<file path="src/rtl/core_pkg.sv">
// Shared core definitions: register addressing and hazard-cause codes.
package core_pkg;

  localparam int REG_ADDR_W = 5;
  localparam int NUM_REGS   = 32;
  localparam logic [REG_ADDR_W-1:0] X0 = '0;

  typedef enum logic [1:0] {
    HZ_NONE,
    HZ_RAW,
    HZ_WAW,
    HZ_CAP
  } hz_cause_e;

endpackage

</file>
<file path="src/rtl/hazard_scoreboard_reg_bit.sv">
// One pending flop; a set in the same cycle as a clear wins.
module sb_reg_bit (
  input  logic clk,
  input  logic rst_n,
  input  logic i_set,
  input  logic i_clr,
  output logic o_q
);

  logic r_q;

  always_ff @(posedge clk or negedge rst_n) begin
    if (!rst_n) begin
      r_q <= 1'b0;
    end else if (i_set) begin
      r_q <= 1'b1;
    end else if (i_clr) begin
      r_q <= 1'b0;
    end
  end

  assign o_q = r_q;

endmodule

</file>
<file path="src/rtl/hazard_scoreboard.sv">
// Long-latency destination scoreboard: stalls ID on RAW/WAW/capacity
// hazards and retires entries from the write-back port.
module hazard_scoreboard
  import core_pkg::*;
#(
  parameter int NUM_REGS        = 32,
  parameter int MAX_OUTSTANDING = 4,
  parameter int CNT_W           = 3
) (
  input  logic                  clk,
  input  logic                  rst_n,
  input  logic                  id_valid,
  input  logic [REG_ADDR_W-1:0] id_rs1,
  input  logic [REG_ADDR_W-1:0] id_rs2,
  input  logic                  id_use_rs1,
  input  logic                  id_use_rs2,
  input  logic [REG_ADDR_W-1:0] id_rd,
  input  logic                  id_long,
  input  logic                  flush,
  input  logic                  wb_valid,
  input  logic [REG_ADDR_W-1:0] wb_rd,
  output logic                  stall,
  output logic                  issue_fire,
  output logic [NUM_REGS-1:0]   pending_mask,
  output logic [CNT_W-1:0]      outstanding,
  output logic                  full,
  output logic                  spurious_wb
);

  logic [NUM_REGS-1:0] w_pend;
  logic [NUM_REGS-1:0] w_wb_dec;
  logic [NUM_REGS-1:0] w_eff;
  logic                w_raw;
  logic                w_waw;
  logic                w_cap;
  logic                w_wb_pend;
  logic                w_clear;
  logic                w_set;
  logic                w_spur;
  logic [CNT_W-1:0]    w_cnt_nxt;

  logic [CNT_W-1:0]    r_cnt;
  logic                r_full;
  logic                r_spur;

  always_comb begin
    w_wb_dec = '0;
    if (wb_valid) begin
      w_wb_dec[wb_rd] = 1'b1;
    end
  end

  // A retiring register is forwarded, so it no longer blocks issue.
  assign w_eff = w_pend & ~w_wb_dec;

  assign w_raw = (id_use_rs1 & (id_rs1 != X0) & w_eff[id_rs1])
               | (id_use_rs2 & (id_rs2 != X0) & w_eff[id_rs2]);
  assign w_waw = (id_rd != X0) & w_eff[id_rd];

  assign w_wb_pend = wb_valid & w_pend[wb_rd];
  assign w_cap = id_long & (id_rd != X0) & r_full & ~w_wb_pend;

  assign stall      = id_valid & ~flush & (w_raw | w_waw | w_cap);
  assign issue_fire = id_valid & ~stall & ~flush;

  assign w_clear = w_wb_pend & (wb_rd != X0);
  assign w_set   = issue_fire & id_long & (id_rd != X0);
  assign w_spur  = wb_valid & ~w_clear;

  assign w_pend[0] = 1'b0;

  for (genvar g = 1; g < NUM_REGS; g++) begin : g_bit
    sb_reg_bit u_bit (
      .clk   (clk),
      .rst_n (rst_n),
      .i_set (w_set & (id_rd == REG_ADDR_W'(g))),
      .i_clr (w_clear & (wb_rd == REG_ADDR_W'(g))),
      .o_q   (w_pend[g])
    );
  end

  assign w_cnt_nxt = r_cnt - CNT_W'(w_clear) + CNT_W'(w_set);

  always_ff @(posedge clk or negedge rst_n) begin
    if (!rst_n) begin
      r_cnt  <= '0;
      r_full <= 1'b0;
      r_spur <= 1'b0;
    end else begin
      r_cnt  <= w_cnt_nxt;
      r_full <= (w_cnt_nxt == CNT_W'(MAX_OUTSTANDING));
      r_spur <= r_spur | w_spur;
    end
  end

  assign pending_mask = w_pend;
  assign outstanding  = r_cnt;
  assign full         = r_full;
  assign spurious_wb  = r_spur;

endmodule

</file>
<file path="config.mk">
export PLATFORM = ihp-sg13g2
export DESIGN_NAME = hazard_scoreboard
export DESIGN_NICKNAME = d
export VERILOG_FILES = /design/src/rtl/core_pkg.sv /design/src/rtl/hazard_scoreboard_reg_bit.sv /design/src/rtl/hazard_scoreboard.sv
export SDC_FILE = /design/constraint.sdc
export NUM_CORES = 1
export LEC_CHECK = 0
export BUFFER_PORTS_ARGS = -buffer_cell sg13g2_buf_2
export CAP_MARGIN = 40
export CORE_ASPECT_RATIO = 0.5
export CORE_MARGIN = 30
export CORE_UTILIZATION = 45
export DETAILED_ROUTE_END_ITERATION = 6
export PLACE_DENSITY = 0.64
export SLEW_MARGIN = 20
export SYNTH_ARGS = -nofsm -noshare
export SYNTH_HDL_FRONTEND = slang
export SYNTH_SLANG_ARGS = --single-unit
export TNS_END_PERCENT = 100
</file>
<file path="constraint.sdc">
create_clock -name clk -period 5.85 [get_ports clk]
set_clock_uncertainty 0.2 [all_clocks]
set_input_delay 1.17 -clock clk [delete_from_list [all_inputs] [get_ports clk]]
set_output_delay 1.17 -clock clk [all_outputs]
set_load 0.02 [all_outputs]
</file>
### Word level (Yosys, flattened, before mapping)

Cells that the tools add are included.

* flip-flop bits (word level): 36
* input port bits: 28
* output and inout port bits: 39
* logic and storage cells: 302

* add/subtract/negate cells: 2
* $lt $le $gt $ge: 5
* eq/ne operators: 63
* mux-type cells: 73
* bitwise gates (word level): 89
* reductions and logical operators: 36

Operators by type and width (number)
* $eq A5 B5 Y1 const B: 32
* $eq A5 B4 Y1 const B: 16
* $and A1 B1 Y1: 79
* $mux W1: 67
* $reduce_bool A2 Y1: 31
* $eq A5 B3 Y1 const B: 8
* $and A32 B32 Y32: 1
* $mux W32: 1
* $not A32 Y32: 1
* $lt A5 B6 Y1 const B: 4
* $bmux W1 S5: 4
* $eq A5 B2 Y1 const B: 4
* $reduce_bool A5 Y1: 4
* $eq A5 B1 Y1 const B: 2
* $demux W1 S5: 1
* $ge A5 B1 Y1 const B: 1
* $not A1 Y1: 4
* $or A1 B1 Y1: 4
* $add A3 B1 Y3: 1
* $eq A3 B3 Y1 const B: 1
* $sub A3 B1 Y3: 1
* $logic_and A1 B1 Y1: 1

### Longest topological paths before layout

Gate-level depths: netlist of run 1.

* depth after elaboration: 21
* mapped depth: 15
* depth with buffers taken out: 9

### Hierarchy

Synthesis of run 1 repeated with hierarchy kept, for this count alone.

* cell total of the unflattened synthesis: 561
* area total of the unflattened synthesis: 7280.7 um2

Modules (own cells, without submodules)
* hazard_scoreboard: instances 1, cells an instance 468, area each 5143.3 um2, sequential area each 244.9 um2
* sb_reg_bit: instances 31, cells an instance 3, area each 68.9 um2, sequential area each 49.0 um2

### Worst setup path before layout of run 1

OpenSTA, ideal clock, no wires.

* path kind: in2out
* from: input port wb_valid
* to: output port issue_fire
* arrival: 2.604 ns
* required time: 4.480 ns
* path slack: 1.876 ns
* stages on the path: 13
* path buffers: 5
* cell sequence: buf_8 -> nor2b_2 -> buf_8 -> buf_16 -> nand4_1 -> nand2_2 -> o21ai_1 -> nor4_2 -> nand3_1 -> a221oi_1 -> buf_2 -> buf_8 -> and4_1

* word-level cells in the longest chain between the ends: 13
* elaborated cells on any way between the ends: 22
* classes of those cells: 7 x mux; 15 x bitwise

RTL lines
* start, declared: RTL line hazard_scoreboard.sv:20 `input logic wb_valid,`
* $mux W32: RTL line hazard_scoreboard.sv:48 `if (wb_valid) begin`
* $not A32 Y32: RTL line hazard_scoreboard.sv:54 `assign w_eff = w_pend & ~w_wb_dec;`
* $and A32 B32 Y32: RTL line hazard_scoreboard.sv:54
* $bmux W1 S5, on equally long branches: RTL line hazard_scoreboard.sv:56, hazard_scoreboard.sv:57
* $mux W1, on equally long branches: RTL line hazard_scoreboard.sv:56, hazard_scoreboard.sv:57
* $and A1 B1 Y1, on equally long branches: RTL line hazard_scoreboard.sv:56, hazard_scoreboard.sv:57
* $or A1 B1 Y1: RTL line hazard_scoreboard.sv:57 `| (id_use_rs2 & (id_rs2 != X0) & w_eff[id_rs2]);`
* $or A1 B1 Y1: RTL line hazard_scoreboard.sv:63 `assign stall = id_valid & ~flush & (w_raw | w_waw | w_cap);`
* $or A1 B1 Y1 (*): RTL line hazard_scoreboard.sv:63
* $and A1 B1 Y1 (*): RTL line hazard_scoreboard.sv:63
* $not A1 Y1 (*): RTL line hazard_scoreboard.sv:64 `assign issue_fire = id_valid & ~stall & ~flush;`
* $and A1 B1 Y1 (*) (2 in a row): RTL line hazard_scoreboard.sv:64
* end, declared: RTL line hazard_scoreboard.sv:23 `output logic issue_fire,`

Every way passes the cells marked *; elsewhere a longest branch is shown, timed or not. The select of a mux whose other input is x is not followed.

### Worst setup path in the final report of run 1

* from: input port wb_rd[1]
* to: output port issue_fire

* word-level cells in the longest chain between the ends: 17
* elaborated cells on any way between the ends: 29
* classes of those cells: 2 x order compare; 11 x mux; 15 x bitwise; 1 x reduce/logical

RTL lines
* start, declared: RTL line hazard_scoreboard.sv:21 `input logic [REG_ADDR_W-1:0] wb_rd,`
* $lt A5 B6 Y1 (not written as such) or $ge A5 B1 Y1 (tied branches): RTL line hazard_scoreboard.sv:49 `w_wb_dec[wb_rd] = 1'b1;`
* $logic_and A1 B1 Y1 (not written as such): RTL line hazard_scoreboard.sv:49
* $mux W1 (not written as such): RTL line hazard_scoreboard.sv:49
* $demux W1 S5: RTL line hazard_scoreboard.sv:49
* $mux W32: RTL line hazard_scoreboard.sv:48
* $not A32 Y32: RTL line hazard_scoreboard.sv:54
* $and A32 B32 Y32: RTL line hazard_scoreboard.sv:54
* $bmux W1 S5, on equally long branches: RTL line hazard_scoreboard.sv:56, hazard_scoreboard.sv:57
* $mux W1, on equally long branches: RTL line hazard_scoreboard.sv:56, hazard_scoreboard.sv:57
* $and A1 B1 Y1, on equally long branches: RTL line hazard_scoreboard.sv:56, hazard_scoreboard.sv:57
* $or A1 B1 Y1: RTL line hazard_scoreboard.sv:57
* $or A1 B1 Y1: RTL line hazard_scoreboard.sv:63
* $or A1 B1 Y1 (*): RTL line hazard_scoreboard.sv:63
* $and A1 B1 Y1 (*): RTL line hazard_scoreboard.sv:63
* $not A1 Y1 (*): RTL line hazard_scoreboard.sv:64
* $and A1 B1 Y1 (*) (2 in a row): RTL line hazard_scoreboard.sv:64

Marked as above.

==> flow_summary.json, run 1 <==
{
  "maxCapViolCount": 0,
  "rsz0062_at_grt": "false",
  "status": "finished, final reports clean",
  "ctsResizeCount": 0,
  "instances_no_fill": 518,
  "syn-num-nets": 511,
  "die_x_um": 227,
  "ant_nets": 0,
  "ioPinCount": 67,
  "wl_per_cell_um": 35.1,
  "cellLeakagePower_nw": 479,
  "drv_fanout": 0,
  "synthSimpleGateAreaFrac_pct": 36.2,
  "drt-pass1-iter-count": 4,
  "cp-end-kind": "output port",
  "drtIter0Drc": 378,
  "max-vdd-ir-drop_uv": 1530,
  "max_slew_margin_pct": 78.5,
  "synth_compound_area_share_pct": 14.6,
  "setup_violations": 0,
  "synth_top_area_share_pct": 28.1,
  "insertion_delay_ns": 0.18,
  "yosysUniqueCellTypes": 34,
  "cts_buffer_depth": 2,
  "timing.rr.end": "g_bit[8].u_bit.o_q",
  "grt.total_usage_pct": 7.41,
  "synth.largest_area_cell": "dfrbpq_1",
  "numClockSinks": 36,
  "syn_area_um2": 6270,
  "synth_xor_area_share_pct": 0.463,
  "hold_buffers": 0,
  "path_cells": "buf_2 > buf_1 > nor2b_1 > buf_1 > nand3_1 > nand3_1 > nand3_1 > nor4_1 > a22oi_1 > a221oi_1 > buf_1 > and4_1 > buf_2",
  "hold_path.class": "flop to flop",
  "final_area_um2": 6510,
  "yosys-top-cells-area": "dfrbpq_1 28%, nand3_1 8.3%, nand4_1 7.3%",
  "crit_path_start": "wb_rd[1]",
  "synth_cells": 483,
  "synth-seq-area-share_pct": 28.1,
  "muxShareOfSynthArea_pct": 6.05,
  "period_needed_ns": 4.61,
  "hpwl_um": 14700,
  "hold_viol": 0,
  "vias": 3746,
  "start_util_pct": 45.2,
  "worst_r2r_path_depth": 9,
  "cts_tree": "built",
  "worstPathRequired_ns": 4.48,
  "timing.fmax_mhz": 217,
  "yosysWarnings": 1,
  "fp.coreArea_um2": 13900,
  "drc_errors": 0,
  "final_util_pct": 47.0,
  "syn_area_per_cell_um2": 13.0,
  "cts_setup_buffers": 0,
  "antenna_cells": 0,
  "slew_viol_final": 0,
  "grt_pass1_wl_um": 26800,
  "antenna_found_initial": 0,
  "clkSlewWorstSetupHoldPaths_ns": 0.03,
  "gp_congestion": 0.612,
  "power.density_nw_per_um2": 114,
  "synth_comb_area_leader": "simple AND/OR/NAND/NOR gates",
  "avgViaCountPerCell": 7.23,
  "power_mw": 0.743,
  "setup_tns_ns": 0,
  "path_class": "input pin to output port",
  "area_delta_synth_final_pct": 3.85,
  "endpoint": "issue_fire",
  "synth_ff_type": "dfrbpq_1",
  "portBuffers": 65,
  "wirelength_um": 18200,
  "grt-ovfl-total": 0,
  "grt_max_degree": 9,
  "cp_slowest_cell": "nor2b_1",
  "cts_inserted_buffers": 9,
  "layout-drive-gt1-share_pct": 15.4,
  "die_y_um": 143,
  "hold_start": "spurious_wb",
  "crit_arrival_ns": 3.24,
  "r2r_start": "g_bit[16].u_bit.o_q",
  "num_rows": 22,
  "cts-htree-levels": 3,
  "die_area_um2": 32500,
  "period_share_pct": 78.8,
  "taps": 0,
  "postPlaceCellArea_um2": 6270,
  "cts-root-buf": "buf_8",
  "tightest_slew_ns": 0.539,
  "cp_max_fo": 8,
  "synth-seq-cells": 36,
  "grt_pass1_vias": 3754,
  "critPathLaunchType": "input pin",
  "synthTopCellsByCount": "57 x nand2_1, 57 x nand3_1, 48 x buf_1, 48 x o21ai_1, 42 x nand4_1",
  "worst_path_largest_cell_delay_ns": 0.26,
  "post-place-cells": 505,
  "worst-r2r-setup-slack_ns": 3.45,
  "finalNetCount": 544
}
[through the flow]
| step | hold slack, ns | worst slack, ns |
|---|---|---|
| floorplan | 0.0961 | 1.88 |
| global placement | 0.0720 | 1.28 |
| detailed placement | 0.0760 | 1.24 |
| CTS | 0.0842 | 1.23 |
| global route | 0.100 | 1.05 |
| finish | 0.0797 | 1.24 |
[layout make-up]
| cell class | instances | area [µm²] |
|---|---|---|
| multi-input cells | 354 | 3590 |
| tie cells | 1 | 7.26 |
| clock inverters | 4 | 21.8 |
| fillers | 879 | 7340 |
| inverters | 20 | 109 |
| repair buffers | 94 | 800 |
| clock buffers | 9 | 212 |
| flip-flops and latches | 36 | 1760 |
[worst min-delay path by stage]
stage | to | cells past startpoint
after floorplan | g_bit[6].u_bit.o_q | 2
after global placement | spurious_wb | 1
after detailed placement | spurious_wb | 1
after CTS | spurious_wb | 1
after global routing | spurious_wb | 1
final | spurious_wb | 1
[routing by layer]
layer	wire length [µm]	track usage, %	share of wire [%]
Metal3	9130	13.3	50
Metal2	7830	16.4	43
Metal5	172	0.0213	0.94
Metal4	1080	0.307	5.9
[sequential cells by signal, summed over array words and instances, names as in the netlist]
| signal | count |
|---|---|
| g_bit.u_bit.o_q | 31 |
| outstanding | 3 |
| full | 1 |
| spurious_wb | 1 |
[where the power goes]
group	switching (mW)	total, mW	internal [mW]
Combinational	0.0999	0.162	0.0621
Clock	0.0725	0.188	0.115
Sequential	0.0244	0.393	0.369
Total	0.197	0.743	0.546
[cell usage in the layout (no fill, tap or decap), drive strengths merged]
cell type / netlist / routed
dfrbpq: 36 / 36
and3: 4 / 4
nor4: 8 / 8
nand3: 57 / 57
inv: 20 / 24
a21o: 4 / 4
or2: 3 / 3
and4: 3 / 3
a221oi: 6 / 6
nand3b: 5 / 5
nand2: 58 / 58
or3: 2 / 2
nor3: 3 / 3
a22oi: 8 / 8
o21ai: 48 / 48
tielo: 1 / 1
mux2: 2 / 2
nand2b: 3 / 3
nor2b: 21 / 21
and2: 16 / 16
mux4: 9 / 9
nand4: 42 / 42
buf: 72 / 103
xnor2: 2 / 2
a21oi: 28 / 28
nor2: 22 / 22
[kinds of logic (layout without fill, tap and decap cells)]
family | Yosys count | count (layout)
flip-flops | 36 | 36
multiplexers | 11 | 11
AO/OA/AOI/OAI | 94 | 94
XOR/XNOR | 2 | 2
other | 1 | 1
buffers and inverters | 92 | 127
AND/OR/NAND/NOR | 247 | 247
[worst max-delay path: cells and delay by family]
| kind | cells | cell delay (ns) |
|---|---|---|
| simple gates | 6 | 1.08 |
| buf+inv | 5 | 0.76 |
| compound gates | 2 | 0.25 |
Note: power is estimated with default switching activity, not from simulation.
==> run 2, diff against run 1 <==
==> constraint.sdc (replaced) <==
create_clock -name clk -period 4.8 [get_ports clk]
set_clock_uncertainty 0.2 [all_clocks]
set_input_delay 0.96 -clock clk [delete_from_list [all_inputs] [get_ports clk]]
set_output_delay 0.96 -clock clk [all_outputs]
set_load 0.02 [all_outputs]
==> run 2 against run 1 <==
Effect of this change: count of clock-buffer cells in the layout unchanged; register-to-register slack worse by 1.1 ns; sequential cell count did not move; sequential power rose by 22%; power up 22%; design area grew 0.45%; critical path type unchanged; largest power group unchanged; highest routed layer unchanged.
==> flow_summary.json, run 2 (same netlist as run 1, synthesis figures left out) <==
{
  "cellLeakagePower_nw": 474,
  "metal2Wirelength_um": 7670,
  "grt_max_degree": 9,
  "antenna_cells": 0,
  "pre_cts_slack_ns": 0.790,
  "grt-ovfl-total": 0,
  "hold_path.class": "flop to flop",
  "die_area_um2": 32500,
  "die_y_um": 143,
  "power.density_nw_per_um2": 139,
  "grt_pass1_vias": 3769,
  "area_delta_synth_final_pct": 4.31,
  "worst_slack_ns": 0.746,
  "slew_viol_final": 0,
  "mostFrequentLayoutCells": "65 x buf_2, 57 x nand2_1, 57 x nand3_1",
  "wl_per_cell_um": 34.8,
  "cts_setup_buffers": 0,
  "wirelength_um": 18200,
  "drv_fanout": 0,
  "finalNetCount": 548,
  "postPlaceCellArea_um2": 6300,
  "cp-end-kind": "output port",
  "drt-pass1-iter-count": 5,
  "cts_inserted_buffers": 9,
  "num_rows": 22,
  "hold_viol": 0,
  "start_util_pct": 45.2,
  "grt.total_usage_pct": 7.36,
  "final_area_um2": 6540,
  "period_needed_ns": 4.05,
  "hold_buffers": 0,
  "setup_tns_ns": 0,
  "tightest_slew_ns": 0.593,
  "dr_wl_metal4_um": 1200,
  "wl_metal3_um": 9170,
  "timing.fmax_mhz": 247,
  "ant_nets": 0,
  "cts_tree": "built",
  "largest_reg_flops": 31,
  "max-vdd-ir-drop_uv": 1770,
  "antenna_found_initial": 0,
  "numClockSinks": 36,
  "fp.coreArea_um2": 13900,
  "drtIter0Drc": 327,
  "worstPathRequired_ns": 3.64,
  "vias": 3827,
  "setup_violations": 0,
  "ioPinCount": 67,
  "ctsResizeCount": 0,
  "die_x_um": 227,
  "hpwl_um": 14700,
  "drc_errors": 0,
  "avgViaCountPerCell": 7.33,
  "critPathLaunchType": "input pin",
  "cts_buffer_depth": 2,
  "insertion_delay_ns": 0.18,
  "cts-htree-levels": 3,
  "cp_max_fo": 8,
  "maxCapViolCount": 0,
  "portBuffers": 65,
  "gp_congestion": 0.572,
  "clkSlewWorstSetupHoldPaths_ns": 0.03,
  "path_class": "input pin to output port",
  "grt_pass1_wl_um": 26500,
  "taps": 0,
  "layout.cells.most_common": "buf_2",
  "cts-root-buf": "buf_8",
  "layout-drive-gt1-share_pct": 15.3,
  "max_slew_margin_pct": 76.3,
  "rsz0062_at_grt": "false",
  "status": "finished, final reports clean",
  "crit_arrival_ns": 2.89,
  "period_share_pct": 84.5
}
-- run 2: changes by cell type in the layout (fill, tap and decap cells not counted), sizes merged --
cell,delta
buf,+4
-- run 2: metrics by stage --
| stage | hold WS (ns) | power [mW] | utilization, % | instances |
|---|---|---|---|---|
| floorplan | 0.0961 | 0.618 | - | 483 |
| global placement | 0.0733 | 0.678 | 45.5 | 509 |
| detailed placement | 0.0741 | 0.677 | 45.5 | 509 |
| CTS | 0.0836 | 0.910 | 47.2 | 522 |
| global route | 0.104 | 0.941 | 47.2 | 522 |
| finish | 0.0832 | 0.907 | 47.2 | 522 |
-- run 2: where the power goes --
group          internal [mW]  switching (mW)
Combinational         0.0761           0.121
Sequential             0.449          0.0293
Clock                  0.140          0.0899
-- run 2: path summary, 6_finish.rpt --
| check | start | to | slack, ns | cells after the start |
|---|---|---|---|---|
| hold / removal | spurious_wb | spurious_wb | 0.08 | 1 |
| min in group asynchronous | rst_n | outstanding[0] | 0.79 | 1 |
| setup / recovery | wb_valid | issue_fire | 0.75 | 12 |
| setup reg to reg | g_bit[15].u_bit.o_q | g_bit[14].u_bit.o_q | 2.37 | 11 |
| max in group asynchronous | rst_n | g_bit[9].u_bit.o_q | 2.86 | 4 |
| hold reg to reg | spurious_wb | spurious_wb | 0.08 | 1 |
-- run 2: area by class of cell --
class / instances / area [µm²]
fillers: 902 / 7310
clock buffers: 9 / 212
inverters: 20 / 109
flip-flops and latches: 36 / 1760
clock inverters: 4 / 21.8
multi-input cells: 354 / 3590
tie cells: 1 / 7.26
repair buffers: 98 / 829
-- run 2: worst max-delay path, cell delays in order --
cell and delay [ns]:
buf_2 0.10, nor2b_2 0.17, buf_1 0.18, buf_1 0.15, nand3_1 0.18, nand4_1 0.09, nand3_1 0.10, nor4_1 0.24
a22oi_1 0.11, a221oi_1 0.25, and4_1 0.24, buf_2 0.11
-- run 2: routing by layer --
layer | part of all wire (%) | global-route usage, % | up-vias
Metal5 | 0.76 | 0.0426 | -
Metal2 | 42 | 16.1 | 1778
Metal3 | 50 | 13.4 | 214
Metal4 | 6.6 | 0.279 | 21
Metal1 | - | - | 1814
==> run 3, diff against run 2 <==
--- a/config.mk
+++ b/config.mk
@@ -5,13 +5,14 @@
 export SDC_FILE = /design/constraint.sdc
 export NUM_CORES = 1
 export LEC_CHECK = 0
+export ABC_AREA = 1
 export BUFFER_PORTS_ARGS = -buffer_cell sg13g2_buf_2
 export CAP_MARGIN = 40
 export CORE_ASPECT_RATIO = 0.5
 export CORE_MARGIN = 30
 export CORE_UTILIZATION = 45
 export DETAILED_ROUTE_END_ITERATION = 6
-export PLACE_DENSITY = 0.64
+export PLACE_DENSITY = 0.67
 export SLEW_MARGIN = 20
 export SYNTH_ARGS = -nofsm -noshare
 export SYNTH_HDL_FRONTEND = slang
==> constraint.sdc (replaced) <==
create_clock -name clk -period 3.5 [get_ports clk]
set_clock_uncertainty 0.2 [all_clocks]
set_input_delay 0.7 -clock clk [delete_from_list [all_inputs] [get_ports clk]]
set_output_delay 0.7 -clock clk [all_outputs]
set_load 0.02 [all_outputs]
==> run 3 against run 2 <==
Effect of this change: combinational power increased by 48%; via count decreased by 6.3%; register-to-register slack got worse by 1.3 ns; clock power increased by 37%; sequential cell count unchanged; routed wire length decreased by 5.3%; critical endpoint unchanged; count of clock-buffer cells in the layout unchanged; utilization increased by 3.0 points; synthesized cell count increased by 10%; final cell count increased by 12%; critical path depth increased by 4.
==> flow_summary.json, run 3 <==
{
  "status": "finished, final reports clean",
  "synth_compound_area_share_pct": 12.9,
  "grt_pass1_wl_um": 24900,
  "portBuffers": 65,
  "synth_top_area_share_pct": 30.5,
  "grt.total_usage_pct": 7.30,
  "antenna_found_initial": 0,
  "synthTopCellsByCount": "149 x nand2_1, 70 x nor2_1, 60 x inv_1, 54 x o21ai_1, 42 x nand3_1",
  "num_rows": 21,
  "period_needed_ns": 3.24,
  "hold_start": "spurious_wb",
  "synth_ff_type": "dfrbpq_1",
  "fp.coreArea_um2": 12700,
  "synth-seq-cells": 36,
  "hold_path.class": "flop to flop",
  "hold_viol": 0,
  "timing.rr.end": "g_bit[1].u_bit.o_q",
  "crit_arrival_ns": 2.34,
  "synth.most_common_cell": "nand2_1",
  "whs_endpoint": "spurious_wb",
  "slew_viol_final": 0,
  "timing.fmax_mhz": 309,
  "synth-seq-area-share_pct": 30.5,
  "layout-drive-gt1-share_pct": 18.3,
  "grt_max_degree": 9,
  "yosysUniqueCellTypes": 26,
  "yosys-top-cells-area": "dfrbpq_1 31%, nand2_1 19%, nor2_1 8.8%",
  "area_delta_synth_final_pct": 10.1,
  "instances_no_fill": 585,
  "worst_r2r_path_depth": 17,
  "yosysWarnings": 1,
  "power_mw": 1.27,
  "drv_fanout": 0,
  "maxCapViolCount": 0,
  "grt_pass1_vias": 3624,
  "period_share_pct": 92.4,
  "antenna_cells": 0,
  "syn-num-nets": 560,
  "cellLeakagePower_nw": 411,
  "cp-end-kind": "output port",
  "taps": 0,
  "ioPinCount": 67,
  "critical_path.top_delay_family": "simple AND/OR/NAND/NOR gates",
  "start_util_pct": 45.6,
  "drc_errors": 0,
  "insertion_delay_ns": 0.17,
  "setup_violations": 0,
  "die_area_um2": 30900,
  "cts_tree": "built",
  "clkSlewWorstSetupHoldPaths_ns": 0.03,
  "cp_common_cell": "nand2_1",
  "crit_path_start": "wb_rd[1]",
  "setup_tns_ns": 0,
  "numClockSinks": 36,
  "tightest_slew_ns": 0.355,
  "syn_area_per_cell_um2": 10.9,
  "mostFrequentLayoutCells": "149 x nand2_1, 70 x nor2_1, 65 x buf_2",
  "worst-r2r-setup-slack_ns": 1.12,
  "hold_buffers": 0,
  "power.density_nw_per_um2": 200,
  "grt-ovfl-total": 0,
  "layout.cells.most_common": "nand2_1",
  "critPathLaunchType": "input pin",
  "cts-htree-levels": 3,
  "avgViaCountPerCell": 6.13,
  "cts_inserted_buffers": 9,
  "wirelength_um": 17200,
  "r2r_start": "g_bit[7].u_bit.o_q",
  "synth.largest_area_cell": "dfrbpq_1",
  "hold_path_depth": 2,
  "worstPathRequired_ns": 2.60,
  "gp_congestion": 0.542,
  "muxShareOfSynthArea_pct": 0,
  "cts_setup_buffers": 0,
  "post-place-cells": 572,
  "hold-worst-slack_ns": 0.0859,
  "die_x_um": 220,
  "max_slew_margin_pct": 85.8,
  "rsz0062_at_grt": "false",
  "hpwl_um": 14400,
  "wl_per_cell_um": 29.4,
  "syn_area_um2": 5780,
  "register_area_um2": 1760,
  "final_util_pct": 50.2,
  "cts-root-buf": "buf_8",
  "synth_cells": 532,
  "drtIter0Drc": 227,
  "synthSimpleGateAreaFrac_pct": 43.1,
  "largest_reg_flops": 31,
  "cp_max_fo": 7,
  "synth_xor_area_share_pct": 1.00,
  "max-vdd-ir-drop_uv": 7280,
  "drt-pass1-iter-count": 4,
  "ant_nets": 0,
  "path_cells": "buf_2 > inv_1 > nor2_1 > nand2_1 > nand3_1 > nand2_1 > nand2_1 > nor2_1 > nand2_1 > nand2_1 > inv_1 > nor2_1 > a21oi_2 > nand2_2 > nor3_2 > buf_2",
  "ctsResizeCount": 0,
  "cp_slowest_cell": "nor2_1",
  "finalNetCount": 611,
  "cts_buffer_depth": 2,
  "synth_comb_area_leader": "simple AND/OR/NAND/NOR gates",
  "vias": 3586,
  "cp_num_buf_inv": 4,
  "fillers": 818,
  "worst_path_largest_cell_delay_ns": 0.27,
  "die_y_um": 140,
  "multi_input_area_um2": 3300,
  "path_class": "input pin to output port"
}
-- run 3: cell count changes in the layout (fill, tap and decap cells not counted), sizes merged, moves of 14 or more --
| cell | previous run | this run |
|---|---|---|
| a21oi | 28 | 14 |
| and2 | 16 | 2 |
| buf | 107 | 91 |
| inv | 24 | 67 |
| nand2 | 58 | 159 |
| nand3 | 57 | 42 |
| nand4 | 42 | 2 |
| nor2 | 22 | 80 |
| nor2b | 21 | 4 |
-- run 3: area by class of cell --
cell class / instances / share of cell area, %
sequential: 36 / 27.7
timing repair buffer: 82 / 11.2
multi-input combinational: 390 / 51.8
tie: 1 / 0.114
clock inverter: 4 / 0.342
inverter: 63 / 5.53
clock buffer: 9 / 3.33
-- run 3: through the flow --
| step | area, µm² | setup slack [ns] |
|---|---|---|
| 5_1_grt | 6370 | 0.129 |
| 3_3_place_gp | 6130 | 0.347 |
| 3_5_place_dp | 6130 | 0.304 |
| 4_1_cts | 6370 | 0.304 |
| 6_report | 6370 | 0.265 |
| 2_1_floorplan | 5780 | 0.864 |
-- run 3: worst min-delay path: stages (launching register included) --
cell and delay (ns):
dfrbpq_1 0.17, inv_1 0.04, o21ai_1 0.04
-- run 3: worst max path at each step --
stage	end	slack [ns]	cells past startpoint
finish	issue_fire	0.26	16
floorplan	issue_fire	0.86	13
global route	issue_fire	0.13	16
CTS	issue_fire	0.30	16
detailed placement	g_bit[1].u_bit.o_q	0.30	20
global placement	g_bit[1].u_bit.o_q	0.35	20
-- run 3: cells by family after synthesis --
| family | Yosys count |
|---|---|
| AND/OR/NAND/NOR | 307 |
| buffers and inverters | 105 |
| AO/OA/AOI/OAI | 79 |
| flip-flops | 36 |
| XOR/XNOR | 4 |
| other | 1 |
-- run 3: power breakdown --
part           switching, mW  total [mW]  internal [mW]
Sequential            0.0325       0.660          0.627
Combinational          0.194       0.294          0.101
Clock                  0.124       0.316          0.192
-- run 3: routing by layer --
layer / global-route usage [%] / routed length [µm]
Metal2: 13.9 / 7000
Metal3: 15.0 / 9480
Metal4: 0.0284 / 650
Metal5: 0 / 70
